<file path="config.mk">
export PLATFORM = asap7
export DESIGN_NAME = ripple_cnt_sampler_flat
export DESIGN_NICKNAME = d
export VERILOG_FILES = /design/src/rtl/ripple_cnt_sampler_if.sv /design/src/rtl/ripple_cnt_sampler.sv /design/src/flat_wrapper.sv
export SDC_FILE = /design/constraint.sdc
export NUM_CORES = 1
export LEC_CHECK = 0
export BUFFER_PORTS_ARGS = -buffer_cell BUFx2_ASAP7_75t_R
export CORE_MARGIN = 0.5
export CORE_UTILIZATION = 45
export CORNER = TC
export DETAILED_ROUTE_END_ITERATION = 10
export PLACE_DENSITY = 0.75
export SETUP_SLACK_MARGIN = 30.0
export SLEW_MARGIN = 20
export SYNTH_ARGS = -nofsm -noshare
export SYNTH_HDL_FRONTEND = slang
export SYNTH_SLANG_ARGS = --single-unit
</file>
<file path="constraint.sdc">
# times in ps, capacitances in fF
create_clock -name clk -period 445 [get_ports clk]
set_input_delay 89 -clock clk [delete_from_list [all_inputs] [get_ports clk]]
set_output_delay 89 -clock clk [all_outputs]
set_load 1 [all_outputs]
</file>
<file path="src/rtl/ripple_cnt_sampler_if.sv">
// ----------------------------------------------------------------------------
// ripple_cnt_sampler_if
//
// Purpose:
//    Valid/ready output channel that carries each new running total from
//    the ripple counter sampler to the next stage.
//
// Signals:
//    out_valid  producer -> consumer  out_data holds an unconsumed total
//    out_ready  consumer -> producer  consumer takes out_data at this edge
//    out_data   producer -> consumer  total snapshot at the last acceptance
//
// Modports:
//    master  the sampler (drives valid/data, observes ready)
//    slave   the downstream consumer
// ----------------------------------------------------------------------------
interface ripple_cnt_sampler_if #(
    parameter int EXT_W = 16
);

    logic             out_valid;
    logic             out_ready;
    logic [EXT_W-1:0] out_data;

    modport master (
        output out_valid,
        output out_data,
        input  out_ready
    );

    modport slave (
        input  out_valid,
        input  out_data,
        output out_ready
    );

endinterface

</file>
<file path="src/rtl/ripple_cnt_sampler.sv">
// ----------------------------------------------------------------------------
// ripple_cnt_sampler
//
// Purpose:
//    Consumer of a free-running CNT_W-bit ripple counter. The counter bits
//    change asynchronously to clk and glitch while the carry ripples, so
//    they are first passed through a two-flop synchronizer and then only
//    accepted once STABLE consecutive synchronized samples agree. Every
//    accepted value contributes its modulo-2^CNT_W distance from the
//    previously accepted value to a wide running total, and every new total
//    is offered downstream over a valid/ready channel.
//
// Ports:
//    clk       in   system clock, rising edge
//    rst       in   synchronous reset, active-high (beats clr and updates)
//    cnt_in    in   raw ripple counter outputs, asynchronous to clk
//    clr       in   synchronous clear of total, overflow, lost, out_valid
//    cnt_q     out  last accepted counter value
//    total     out  running accumulated count, modulo 2^EXT_W
//    wrap      out  one-cycle pulse when an accepted value wrapped past
//                   2^CNT_W-1
//    overflow  out  sticky: total wrapped past 2^EXT_W-1
//    lost      out  sticky: an unconsumed out_data was overwritten
//    outBus    master side of the valid/ready output channel
// ----------------------------------------------------------------------------
module ripple_cnt_sampler #(
    parameter int CNT_W  = 3,
    parameter int EXT_W  = 16,
    parameter int STABLE = 2
) (
    input  logic                  clk,
    input  logic                  rst,
    input  logic [CNT_W-1:0]      cnt_in,
    input  logic                  clr,
    output logic [CNT_W-1:0]      cnt_q,
    output logic [EXT_W-1:0]      total,
    output logic                  wrap,
    output logic                  overflow,
    output logic                  lost,
    ripple_cnt_sampler_if.master  outBus
);

    // ------------------------------------------------------------------------
    // State registers
    // ------------------------------------------------------------------------
    logic [CNT_W-1:0] sync1_q, sync1_d;
    logic [CNT_W-1:0] sync2_q, sync2_d;
    // Older samples of the synchronized value; entry 0 of the history is
    // sync2_q itself, so only entries 1..STABLE-1 need their own flops.
    logic [CNT_W-1:0] hist_q [1:STABLE-1];
    logic [CNT_W-1:0] hist_d [1:STABLE-1];
    logic [CNT_W-1:0] acceptedCnt_q, acceptedCnt_d;
    logic [EXT_W-1:0] total_q, total_d;
    logic             wrap_q, wrap_d;
    logic             outValid_q, outValid_d;
    logic [EXT_W-1:0] outData_q, outData_d;
    logic             overflow_q, overflow_d;
    logic             lost_q, lost_d;

    // ------------------------------------------------------------------------
    // Datapath helpers
    // ------------------------------------------------------------------------
    logic             historyStable;
    logic             accept;
    logic             wrapNow;
    logic [CNT_W-1:0] delta;
    logic [EXT_W:0]   sum;

    // The settled-value detector: the newest synchronized sample must agree
    // with every older sample in the window before it is trusted. A ripple
    // transient can only survive this if it lasts STABLE whole clock
    // periods, which the counter's ripple never does.
    always_comb begin
        historyStable = 1'b1;
        for (int i = 1; i < STABLE; i++) begin
            if (hist_q[i] != sync2_q) begin
                historyStable = 1'b0;
            end
        end
    end

    // A settled value is only worth accepting when it differs from the one
    // already held; otherwise the counter simply has not moved. The delta is
    // computed in CNT_W bits so the modulo-2^CNT_W wrap falls out of the
    // subtraction naturally, and the extra top bit of the sum is the carry
    // that feeds the sticky overflow flag.
    always_comb begin
        accept  = historyStable && (sync2_q != acceptedCnt_q);
        wrapNow = (sync2_q < acceptedCnt_q);
        delta   = sync2_q - acceptedCnt_q;
        sum     = {1'b0, total_q} + {{(EXT_W + 1 - CNT_W){1'b0}}, delta};
    end

    // ------------------------------------------------------------------------
    // Synchronizer and sample history next state
    // ------------------------------------------------------------------------
    // Two plain flops take the asynchronous counter bits into the clk
    // domain, then the history shifts one place per cycle with the newest
    // synchronized sample entering at entry 1.
    always_comb begin
        sync1_d = cnt_in;
        sync2_d = sync1_q;
        hist_d[1] = sync2_q;
        for (int i = 2; i < STABLE; i++) begin
            hist_d[i] = hist_q[i-1];
        end
    end

    // ------------------------------------------------------------------------
    // Accumulator, flags and output channel next state
    // ------------------------------------------------------------------------
    // cnt_q and wrap follow acceptance regardless of clr, so clearing the
    // total never makes the next acceptance look like a large jump from an
    // old value. clr wins over accumulation and discards that cycle's delta.
    // Without clr, an acceptance always (re)loads the output register; if
    // the previous total was still waiting and not being taken this cycle
    // it is gone, which is what lost records. A completed transfer with no
    // new acceptance simply empties the channel.
    always_comb begin
        acceptedCnt_d = acceptedCnt_q;
        wrap_d        = 1'b0;
        total_d       = total_q;
        overflow_d    = overflow_q;
        lost_d        = lost_q;
        outValid_d    = outValid_q;
        outData_d     = outData_q;

        if (accept) begin
            acceptedCnt_d = sync2_q;
            wrap_d        = wrapNow;
        end

        if (clr) begin
            total_d    = '0;
            overflow_d = 1'b0;
            lost_d     = 1'b0;
            outValid_d = 1'b0;
        end else if (accept) begin
            total_d    = sum[EXT_W-1:0];
            overflow_d = overflow_q | sum[EXT_W];
            outData_d  = sum[EXT_W-1:0];
            outValid_d = 1'b1;
            if (outValid_q && !outBus.out_ready) begin
                lost_d = 1'b1;
            end
        end else if (outValid_q && outBus.out_ready) begin
            outValid_d = 1'b0;
        end
    end

    // ------------------------------------------------------------------------
    // Register update
    // ------------------------------------------------------------------------
    // Reset clears everything, including the synchronizer and history, so
    // that stale pre-reset samples can never be accepted afterwards.
    always_ff @(posedge clk) begin
        if (rst) begin
            sync1_q       <= '0;
            sync2_q       <= '0;
            for (int i = 1; i < STABLE; i++) begin
                hist_q[i] <= '0;
            end
            acceptedCnt_q <= '0;
            total_q       <= '0;
            wrap_q        <= 1'b0;
            outValid_q    <= 1'b0;
            outData_q     <= '0;
            overflow_q    <= 1'b0;
            lost_q        <= 1'b0;
        end else begin
            sync1_q       <= sync1_d;
            sync2_q       <= sync2_d;
            for (int i = 1; i < STABLE; i++) begin
                hist_q[i] <= hist_d[i];
            end
            acceptedCnt_q <= acceptedCnt_d;
            total_q       <= total_d;
            wrap_q        <= wrap_d;
            outValid_q    <= outValid_d;
            outData_q     <= outData_d;
            overflow_q    <= overflow_d;
            lost_q        <= lost_d;
        end
    end

    // ------------------------------------------------------------------------
    // Outputs are driven straight from registers
    // ------------------------------------------------------------------------
    assign cnt_q            = acceptedCnt_q;
    assign total            = total_q;
    assign wrap             = wrap_q;
    assign overflow         = overflow_q;
    assign lost             = lost_q;
    assign outBus.out_valid = outValid_q;
    assign outBus.out_data  = outData_q;

endmodule

</file>
<file path="src/flat_wrapper.sv">
// flat-port wrapper written by rule: the top's interface ports become plain ports
module ripple_cnt_sampler_flat 
#(
    parameter int CNT_W  = 3,
    parameter int EXT_W  = 16,
    parameter int STABLE = 2
)
  (clk, rst, cnt_in, clr, cnt_q, total, wrap, overflow, lost, outBus_out_valid, outBus_out_data, outBus_out_ready);
  ripple_cnt_sampler_if #(.EXT_W(EXT_W)) outBus_i ();
  input  logic clk;
  input  logic rst;
  input  logic [CNT_W-1:0] cnt_in;
  input  logic clr;
  output logic [CNT_W-1:0] cnt_q;
  output logic [EXT_W-1:0] total;
  output logic wrap;
  output logic overflow;
  output logic lost;
  output wire logic [$bits(outBus_i.out_valid)-1:0] outBus_out_valid;
  output wire logic [$bits(outBus_i.out_data)-1:0] outBus_out_data;
  input wire logic [$bits(outBus_i.out_ready)-1:0] outBus_out_ready;
  assign outBus_out_valid = outBus_i.out_valid;
  assign outBus_out_data = outBus_i.out_data;
  assign outBus_i.out_ready = outBus_out_ready;
  ripple_cnt_sampler #(.CNT_W(CNT_W), .EXT_W(EXT_W), .STABLE(STABLE)) u_core (.clk(clk), .rst(rst), .cnt_in(cnt_in), .clr(clr), .cnt_q(cnt_q), .total(total), .wrap(wrap), .overflow(overflow), .lost(lost), .outBus(outBus_i));
endmodule
</file>
==> results.py, run 1 <==
metrics = {
    "synth": {
        "syn_nets": 265,
        "synth_top_area_share_pct": 42.3,
        "seq_area_frac_synth_pct": 42.3,
        "yosys_warnings": 1,
        "syn_area_um2": 33.1,
        "synthCells": 255,
        "synthDistinctLibCells": 27,
        "synth_top_area_cell": "DFFHQNx1",
        "synth.avg_cell_area_um2": 0.130,
        "synth-seq-cells": 48,
        "synth.area.top_cells": "DFFHQNx1 (42%), INVx1 (5.9%), XNOR2x2 (5.8%)",
    },
    "placed_design": {
        "place_area_um2": 38.1,
        "hpwl_um": 401,
        "gp_congestion": 0.516,
        "io_buffers": 45,
    },
    "clock_tree": {
        "tritoncts": "built",
        "clk_latency_ps": 58,
        "cts_made_buffers": 5,
        "cts_max_path_buffers": 2,
        "hold_buffers": 0,
        "clock_sinks": 48,
        "clockRootBuffer": "BUFx2",
        "clk_pin_slew_ps": 43,
        "cts_htree_levels": 2,
    },
    "layout": {
        "drive_above_1_share_pct": 43.8,
        "postLayoutCoreUtil_pct": 56.1,
        "post-route-cell-area_um2": 40.1,
        "num_antenna_cells": 0,
        "nets": 326,
        "syn2layout_area_growth_pct": 21.1,
        "n_fill_cell": 397,
    },
    "floorplanning": {
        "ios": 46,
        "die_w_um": 9.58,
        "chipHeight_um": 9.58,
        "rows": 31,
        "start_util_pct": 46.3,
        "core-area_um2": 71.4,
        "dieArea_um2": 91.7,
    },
    "worst_hold_path": {
        "holdPathEnd": "u_core.sync1_q[2]$_SDFF_PP0_",
        "hp-start": "cnt_in[2]",
        "holdCritPathClass": "input port to register",
        "holdPathStages": 2,
    },
    "worst_setup_path": {
        "worst_setup_path_start_kind": "register",
        "critPathKind": "register to register",
        "worstSetupEndpointType": "register",
        "required_ps": 504,
        "path_max_fanout": 5,
        "crit_arrival_ps": 500,
        "startpoint": "u_core.cnt_q[0]$_SDFFE_PP0P_",
        "rrSetupSlack_ps": 4,
        "rr_endpoint": "u_core.outBus.out_data[9]$_SDFFE_PP0P_",
        "reg2reg_from": "u_core.cnt_q[0]$_SDFFE_PP0P_",
        "reg2regPathDepth": 12,
    },
    "global_route": {
        "grt_overflow": 0,
        "grt_pass1_vias": 2187,
        "grt_pass1_wl_um": 947,
        "grt_max_degree": 21,
        "grt_usage_pct": 8.11,
    },
    "routing": {
        "ant_nets": 0,
        "drt_iter0_markers": 31,
        "dr.pass1.iters": 4,
        "detail_route.wl_per_cell_um": 1.50,
        "wl_um": 568,
        "drc": 0,
        "avgViaCountPerCell": 6.16,
        "dr_total_vias": 2336,
    },
    "sta": {
        "hold_violations": 0,
        "slew_viol_final": 0,
        "period_needed_ps": 441,
        "final.setup_skew_ps": 6.12,
        "slew-limit-headroom_pct": 51.9,
        "grt_setup_unrepaired": "true",
        "clock.fmax_mhz": 2270,
        "setup_viol": 0,
        "tightest_slew_ps": 154,
        "finalCritPeriodShare_pct": 99.2,
    },
    "power": {
        "finalPower_uw": 270,
        "power_density_mw_per_mm2": 6750,
        "vdd_drop_max_mv": 1.63,
        "p_leak_uw": 0.0399,
    },
    "flow_run": {
        "max_cap_violations": 0,
    },
    "status": {
        "outcome": "complete, no violations",
    },
}
[per-stage QoR]
stage	setup slack (ps)	instances	setup TNS, ps	hold slack (ps)
5_1_grt	-15.6	379	-102	38.8
4_1_cts	1.50	377	0	42.8
3_3_place_gp	2.24	360	0	49.0
6_report	3.61	379	0	43.7
3_5_place_dp	-1.98	360	-3.24	49.5
2_1_floorplan	-31.9	255	-241	48.9
[sequential cells by signal (all words and copies together), names as in the netlist]
name	flops
u_core.total	16
u_core.lost	1
u_core.hist_d	3
u_core.outBus.out_data	16
u_core.hist_q	3
u_core.sync1_q	3
u_core.cnt_q	3
u_core.outBus.out_valid	1
u_core.overflow	1
u_core.wrap	1
[layout make-up]
class	count	area, µm²	area share (%)
clock buffer	7	0.598	1.49
clock inverter	1	0.0729	0.182
inverter	45	2.00	4.98
multi-input combinational	150	16.3	40.7
sequential	48	14.0	34.9
tap	62	1.81	4.51
timing repair buffer	66	5.29	13.2
[logic make-up after synthesis]
family	share of synthesized area (%)
and+or+nand+nor	21.9
DFF	42.3
xor gates and xnor gates	6.83
AOI/OAI and AO/OA	17.3
buffers and inverters	9.03
adders and majority gates	2.64
[power by group]
part	leakage (µW)	internal, µW	switching (µW)
Clock	0.000691	20.6	41.0
Combinational	0.0286	31.4	35.1
Sequential	0.0106	138	4.44
Total	0.0399	190	80.5
[Yosys cell counts, drive strengths merged]
cell	n
AND2	13
AND3	11
AO21	5
AO32	6
AOI21	7
AOI211	2
BUF	12
DFFHQN	48
FA	3
INV	45
MAJ	2
NAND2	10
NAND3	1
NOR2	16
OA21	7
OA211	15
OAI21	7
OAI22	1
OR2	10
OR3	16
OR4	3
OR5	1
XNOR2	13
XOR2	1
[timing repair]
action / 4_1_cts / 5_1_grt
pin swaps: 7 / 6
endpoints found under the setup margin: 19 / 24
resized for setup: 2 / 6
hold endpoints to repair: 0 / 0
setup buffers: 9 / 2
[worst max-delay path by stage]
stage                                                          to  depth (start not counted)
after detailed placement  u_core.outBus.out_data[15]$_SDFFE_PP0P_                         11
after CTS                  u_core.outBus.out_data[9]$_SDFFE_PP0P_                         12
after global placement    u_core.outBus.out_data[15]$_SDFFE_PP0P_                         11
final                      u_core.outBus.out_data[9]$_SDFFE_PP0P_                         12
after global routing                u_core.total[15]$_SDFFE_PP0P_                         11
after floorplan           u_core.outBus.out_data[15]$_SDFFE_PP0P_                         12
[per-layer routing]
layer  GRT usage [%]  up-vias  wire length, µm
M7                 0        -                0
M6                 0        0                0
M5              2.43        0               18
M4              2.06       29               52
M3              16.4      147              274
M2              18.6     1220              222
M1                 -      940                -
[critical path, stage by stage (launching register included)]
cell	delay [ps]
DFFHQNx1	62
INVx1	13
AND2x2	25
INVx2	10
FAx1	55
FAx1	43
FAx1	36
OR5x1	60
BUFx3	28
OR2x6	29
NOR2x2	13
XNOR2x2	37
AO32x1	31
[cells in the final DEF (no fill, tap or decap), types with 9 or more instances in the layout]
| cell type | instances |
|---|---|
| NOR2x1 | 15 |
| OR3x1 | 14 |
| BUFx2 | 50 |
| INVx1 | 43 |
| BUFx3 | 18 |
| OR2x2 | 9 |
| DFFHQNx1 | 48 |
| AND3x1 | 11 |
| AND2x2 | 12 |
| XNOR2x2 | 12 |
| NAND2x1 | 10 |
| OA211x2 | 15 |
Note: power is estimated with default switching activity, not from simulation.
==> run 2: changes to the inputs <==
--- a/config.mk
+++ b/config.mk
@@ -5,12 +5,15 @@
 export SDC_FILE = /design/constraint.sdc
 export NUM_CORES = 1
 export LEC_CHECK = 0
+export ABC_AREA = 1
 export BUFFER_PORTS_ARGS = -buffer_cell BUFx2_ASAP7_75t_R
+export CAP_MARGIN = 30
 export CORE_MARGIN = 0.5
 export CORE_UTILIZATION = 45
 export CORNER = TC
+export CTS_BUF_LIST = BUFx8_ASAP7_75t_R
 export DETAILED_ROUTE_END_ITERATION = 10
-export PLACE_DENSITY = 0.75
+export PLACE_DENSITY = 0.74
 export SETUP_SLACK_MARGIN = 30.0
 export SLEW_MARGIN = 20
 export SYNTH_ARGS = -nofsm -noshare
==> run 2 against run 1 <==
- clock-buffer cell count shrank 2
- cell count rose by 10%
- die area grew 15%
- register-to-register slack better by 32 ps
- final area rose by 13%
- via count decreased by 0.30%
- maximum frequency rose by 7.8%
- hold slack gained 4.6 ps
- combinational power is 74% higher
- sequential cell count stayed put
- clock skew fell by 3.2 ps
- critical path type unchanged
==> results.py, run 2 <==
metrics = {
    "sta": {
        "clock.fmax_mhz": 2440,
        "period_needed_ps": 409,
        "finalCritPeriodShare_pct": 92.0,
        "slew_viol_final": 0,
        "slew-limit-headroom_pct": 47.2,
        "hold_violations": 0,
        "grt_setup_unrepaired": "true",
        "tns_ps": 0,
        "tightest_slew_ps": 169,
        "setup_viol": 0,
        "whs_ps": 48.3,
        "final.setup_skew_ps": 2.90,
    },
    "worst_setup_path": {
        "reg2reg_from": "u_core.hist_d[0]$_SDFF_PP0_",
        "crit_path_frequent_cell": "FAx1",
        "path_max_fanout": 7,
        "worst_setup_path_start_kind": "register",
        "critPathKind": "register to register",
        "worst-path-buf-inv": 0,
        "startpoint": "u_core.hist_d[0]$_SDFF_PP0_",
        "rr_endpoint": "u_core.total[9]$_SDFFE_PP0P_",
        "cp_top_family": "adder cells",
        "reg2regPathDepth": 10,
        "required_ps": 478,
        "worstSetupEndpointType": "register",
        "worstPathCellList": "NAND2x2 -> FAx1 -> FAx1 -> FAx1 -> NOR2x1 -> NAND2x1 -> NOR2x2 -> XOR2x2 -> NOR2x1 -> AOI211x1",
        "cp_slowest_cell": "DFFHQNx2",
        "rrSetupSlack_ps": 36,
        "crit_arrival_ps": 442,
        "crit_path_max_incr_delay_ps": 70,
    },
    "clock_tree": {
        "clockRootBuffer": "BUFx8",
        "clk_pin_slew_ps": 18,
        "clock_sinks": 48,
        "cts_made_buffers": 5,
        "clk_latency_ps": 49,
        "tritoncts": "built",
        "cts_htree_levels": 2,
        "cts_max_path_buffers": 2,
    },
    "routing": {
        "detail_route.wl_per_cell_um": 1.47,
        "dr.pass1.iters": 2,
        "dr_total_vias": 2329,
        "ant_nets": 0,
        "wl_um": 613,
        "avgViaCountPerCell": 5.59,
        "drt_iter0_markers": 24,
        "drc": 0,
    },
    "global_route": {
        "grt_pass1_wl_um": 1050,
        "grt_overflow": 0,
        "grt_max_degree": 31,
        "grt_usage_pct": 7.59,
        "grt_pass1_vias": 2344,
    },
    "synth": {
        "seq_area_frac_synth_pct": 36.1,
        "synthAdderAreaFrac_pct": 1.92,
        "synth_comb_area_leader": "simple AND/OR/NAND/NOR gates",
        "synthSimpleGateAreaFrac_pct": 28.8,
        "synth_xor_xnor_area_share_pct": 7.14,
        "synthArstFlopShare_pct": 0,
        "yosys_warnings": 1,
        "synthCells": 291,
        "synth.avg_cell_area_um2": 0.133,
        "syn_area_um2": 38.8,
        "synth-seq-cells": 48,
        "synth_top_area_share_pct": 36.1,
        "syn_nets": 301,
        "synth_compound_area_share_pct": 16.2,
        "synth.area.top_cells": "DFFHQNx1 (36%), NOR2x1 (12%), NAND2x1 (6.3%)",
        "synth_flop_cell": "DFFHQNx1",
        "synthTopCellsByCount": "NOR2x1 (55), INVx1 (49), DFFHQNx1 (48)",
        "synthDistinctLibCells": 29,
        "synth_top_area_cell": "DFFHQNx1",
        "yosysMostFrequentCell": "NOR2x1",
    },
    "layout": {
        "postLayoutCoreUtil_pct": 53.6,
        "num_antenna_cells": 0,
        "final_common_cell": "NOR2x1",
        "nets": 358,
        "layout_common_cells": "NOR2x1 (53), INVx1 (49), DFFHQNx1 (47)",
        "drive_above_1_share_pct": 32.7,
        "syn2layout_area_growth_pct": 17.1,
    },
    "placed_design": {
        "gp_congestion": 0.547,
        "hpwl_um": 472,
        "io_buffers": 45,
    },
    "power": {
        "power_density_mw_per_mm2": 7790,
        "vdd_drop_max_mv": 2.23,
        "p_leak_uw": 0.0384,
    },
    "floorplanning": {
        "die_w_um": 10.3,
        "core-area_um2": 84.8,
        "rows": 34,
        "start_util_pct": 45.8,
        "chipHeight_um": 10.3,
        "dieArea_um2": 106,
        "ios": 46,
    },
    "worst_hold_path": {
        "holdCritPathClass": "register to register",
        "holdPathEnd": "u_core.hist_d[0]$_SDFF_PP0_",
        "hp-start": "u_core.sync1_q[0]$_SDFF_PP0_",
        "holdPathStages": 1,
    },
    "status": {
        "outcome": "complete, no violations",
    },
    "flow_run": {
        "max_cap_violations": 0,
    },
}
run 2: cell types whose count changed after synthesis, moves of 10 or more:
cell     change
NAND2x1     +18
OR2x2       -10
OR3x1       -15
NOR2x1      +39
AOI21x1     +10
OA211x2     -15
run 2: kinds of logic after synthesis:
logic type | count (synthesis)
and+or+nand+nor | 108
buffers and inverters | 63
AOI/OAI and AO/OA | 51
DFF | 48
xor gates and xnor gates | 17
adders and majority gates | 4
run 2: worst max-delay path by stage:
stage / to / slack [ps] / depth (start not counted)
floorplan: u_core.total[10]$_SDFFE_PP0P_ / 26 / 13
global placement: u_core.total[10]$_SDFFE_PP0P_ / 16 / 12
detailed placement: u_core.total[10]$_SDFFE_PP0P_ / 5 / 12
CTS: u_core.total[10]$_SDFFE_PP0P_ / 29 / 12
global route: u_core.total[9]$_SDFFE_PP0P_ / 17 / 10
finish: u_core.total[9]$_SDFFE_PP0P_ / 36 / 10
run 2: area by class of cell:
class / instances / area, µm²
Clock inverter: 3 / 0.175
Timing Repair Buffer: 62 / 4.77
Tap cell: 68 / 1.98
Fill cell: 457 / 39.3
Clock buffer: 5 / 0.875
Inverter: 51 / 2.27
Sequential cell: 48 / 14.0
Multi-Input combinational cell: 180 / 21.3
run 2: routing by layer:
layer | global-route usage (%) | vias up | routed length (µm) | part of all wire, %
M1 | - | 984 | - | -
M7 | 0 | - | 0 | 0
M6 | 0 | 0 | 0 | 0
M5 | 2.61 | 0 | 19 | 3.1
M4 | 2.03 | 31 | 36 | 5.9
M2 | 18.3 | 1214 | 266 | 43
M3 | 14.3 | 100 | 291 | 47
run 2: timing repair:
action / CTS / global route
cloned: 0 / 0
pin swaps: 14 / 15
setup endpoints to repair: 13 / 16
resized for setup: 1 / 3
setup buffers: 7 / 3
hold buffers: 0 / 0
run 2: through the flow:
step / instance area [µm²] / power, µW / std cells / setup slack [ps]
2_1_floorplan: 38.9 / 261 / 291 / 25.5
3_3_place_gp: 43.2 / 275 / 399 / 16.1
3_5_place_dp: 43.2 / 275 / 399 / 5.14
4_1_cts: 44.9 / 356 / 414 / 29.0
5_1_grt: 45.4 / 365 / 417 / 17.3
6_report: 45.4 / 354 / 417 / 35.6
run 2: power breakdown:
group          switching, µW  leakage (µW)  internal (µW)
Clock                   42.5       0.00135           40.3
Combinational           72.1        0.0263           44.0
Sequential              8.44        0.0107            147
Total                    123        0.0384            231
run 2: worst register-to-register path, stage delays in order (launching register included):
cell	delay [ps]
DFFHQNx2	70
NAND2x2	19
FAx1	59
FAx1	36
FAx1	53
NOR2x1	27
NAND2x1	27
NOR2x2	28
XOR2x2	43
NOR2x1	12
AOI211x1	19
==> run 3: changes to the inputs <==
--- a/config.mk
+++ b/config.mk
@@ -8,12 +8,12 @@
 export ABC_AREA = 1
 export BUFFER_PORTS_ARGS = -buffer_cell BUFx2_ASAP7_75t_R
 export CAP_MARGIN = 30
-export CORE_MARGIN = 0.5
+export CORE_MARGIN = 1
 export CORE_UTILIZATION = 45
 export CORNER = TC
 export CTS_BUF_LIST = BUFx8_ASAP7_75t_R
 export DETAILED_ROUTE_END_ITERATION = 10
-export PLACE_DENSITY = 0.74
+export PLACE_DENSITY_LB_ADDON = 0.1
 export SETUP_SLACK_MARGIN = 30.0
 export SLEW_MARGIN = 20
 export SYNTH_ARGS = -nofsm -noshare
==> constraint.sdc (replaced) <==
# times in ps, capacitances in fF
create_clock -name clk -period 444 [get_ports clk]
set_input_delay 88.8 -clock clk [delete_from_list [all_inputs] [get_ports clk]]
set_output_delay 88.8 -clock clk [all_outputs]
set_load 1 [all_outputs]
==> run 3 against run 2 <==
- clock-buffer cell count rose by 1
- power rose by 2.7%
- maximum frequency rose by 1.5%
- critical path type unchanged
- critical endpoint is now u_core.total[6]$_SDFFE_PP0P_
- largest power group unchanged
==> results.py, run 3 (synthesis results as in run 2) <==
metrics = {
    "worst_setup_path": {
        "worst_setup_path_start_kind": "register",
        "path_max_fanout": 3,
        "crit_arrival_ps": 436,
        "worstPathCellList": "NAND2x2 -> FAx1 -> FAx1 -> FAx1 -> BUFx3 -> NOR3x1 -> BUFx3 -> NAND2x1 -> XOR2x2 -> NOR2x1 -> AOI211x1",
        "cp_slowest_cell": "DFFHQNx1",
        "crit_path_frequent_cell": "FAx1",
        "critPathKind": "register to register",
        "required_ps": 477,
        "worstSetupEndpointType": "register",
        "crit_path_max_incr_delay_ps": 70,
    },
    "layout": {
        "postLayoutCoreUtil_pct": 53.7,
        "drive_above_1_share_pct": 32.1,
        "syn2layout_area_growth_pct": 17.4,
        "nets": 358,
        "num_antenna_cells": 0,
        "layout_common_cells": "NOR2x1 (54), INVx1 (49), DFFHQNx1 (48)",
        "final_common_cell": "NOR2x1",
    },
    "floorplanning": {
        "rows": 34,
        "core-area_um2": 84.8,
        "die_w_um": 11.3,
        "dieArea_um2": 127,
        "ios": 46,
        "chipHeight_um": 11.3,
        "start_util_pct": 45.8,
    },
    "global_route": {
        "grt_max_degree": 31,
        "grt_usage_pct": 6.76,
        "grt_pass1_vias": 2311,
        "grt_overflow": 0,
        "grt_pass1_wl_um": 1080,
    },
    "routing": {
        "drc": 0,
        "wl_m3_um": 305,
        "drt_iter0_markers": 34,
        "detail_route.wl_per_cell_um": 1.61,
        "dr_total_vias": 2413,
        "wl_m4_um": 51,
        "drt-m2-wl_um": 292,
        "ant_nets": 0,
        "wl_um": 672,
        "dr.pass1.iters": 2,
        "avgViaCountPerCell": 5.79,
    },
    "flow_run": {
        "max_cap_violations": 0,
    },
    "worst_hold_path": {
        "holdCritPathClass": "register to register",
    },
    "clock_tree": {
        "tritoncts": "built",
        "cts_made_buffers": 5,
        "clk_latency_ps": 50,
        "cts_htree_levels": 2,
        "clock_sinks": 48,
        "hold_buffers": 0,
        "cts_max_path_buffers": 2,
        "clockRootBuffer": "BUFx8",
        "clk_pin_slew_ps": 18,
    },
    "power": {
        "power_density_mw_per_mm2": 7980,
        "vdd_drop_max_mv": 2.24,
        "p_leak_uw": 0.0387,
    },
    "placed_design": {
        "hpwl_um": 502,
        "io_buffers": 45,
        "gp_congestion": 0.536,
    },
    "sta": {
        "final.setup_skew_ps": 3.78,
        "clock.fmax_mhz": 2480,
        "slew_viol_final": 0,
        "setup_viol": 0,
        "tightest_slew_ps": 166,
        "tns_ps": 0,
        "grt_setup_unrepaired": "true",
        "slew-limit-headroom_pct": 48.2,
        "period_needed_ps": 404,
        "hold_violations": 0,
        "finalCritPeriodShare_pct": 90.9,
    },
    "status": {
        "outcome": "complete, no violations",
    },
}
-- run 3: cell count changes in the layout (fill, tap and decap cells not counted), sizes merged --
cell  delta
BUF      +1
INV      -1
-- run 3: final cells by class --
type | count | area [µm²]
fillers | 476 | 39.2
repair buffers | 62 | 4.83
clock buffers | 6 | 1.05
inverters | 51 | 2.27
well taps | 68 | 1.98
clock inverters | 2 | 0.131
multi-input cells | 180 | 21.3
flip-flops and latches | 48 | 14.0
-- run 3: final timing paths --
path,start,slack [ps],endpoint,cells after the start
max reg2reg,u_core.hist_d[0]$_SDFF_PP0_,40,u_core.total[6]$_SDFFE_PP0P_,11
min,u_core.sync1_q[2]$_SDFF_PP0_,49,u_core.hist_d[2]$_SDFF_PP0_,1
min reg2reg,u_core.sync1_q[2]$_SDFF_PP0_,49,u_core.hist_d[2]$_SDFF_PP0_,1
max,u_core.hist_d[0]$_SDFF_PP0_,40,u_core.total[6]$_SDFFE_PP0P_,11
-- run 3: per-stage QoR --
step | setup WS (ps) | total power, µW | instances | area, µm² | hold WS, ps
2_1_floorplan | 24.5 | 262 | 291 | 38.9 | 48.4
3_3_place_gp | 17.0 | 277 | 399 | 43.2 | 49.1
3_5_place_dp | 12.2 | 277 | 399 | 43.2 | 49.1
4_1_cts | 27.9 | 366 | 411 | 44.8 | 49.1
5_1_grt | 17.4 | 376 | 417 | 45.5 | 49.7
6_report | 40.5 | 363 | 417 | 45.5 | 48.7
-- run 3: power by group --
| part | switching [µW] | internal [µW] | total (µW) |
|---|---|---|---|
| combinational | 73.0 | 44.0 | 117 |
| sequential | 8.45 | 147 | 155 |
| clock | 43.7 | 47.6 | 91.3 |
| total | 125 | 238 | 363 |
-- run 3: metal layers --
layer | global-route usage, % | part of all wire, %
M7 | 0 | 0
M3 | 12.5 | 45
M2 | 16.1 | 43
M4 | 2.58 | 7.6
M5 | 2.01 | 3.3
M6 | 0 | 0
-- run 3: repair_timing --
| item | 4_1_cts | 5_1_grt |
|---|---|---|
| gates cloned | 0 | 0 |
| setup buffers | 4 | 6 |
| pin swaps | 4 | 3 |
| endpoints found under the setup margin | 9 | 18 |
| resized for setup | 0 | 2 |
-- run 3: worst max-delay path: cells and delay by family (launching register included) --
| family | cells | cell delay (ps) |
|---|---|---|
| xor+xnor | 1 | 37 |
| fa+ha+maj | 3 | 139 |
| compound gates | 1 | 19 |
| simple gates | 4 | 67 |
| buf+inv | 2 | 56 |
| flops | 1 | 70 |
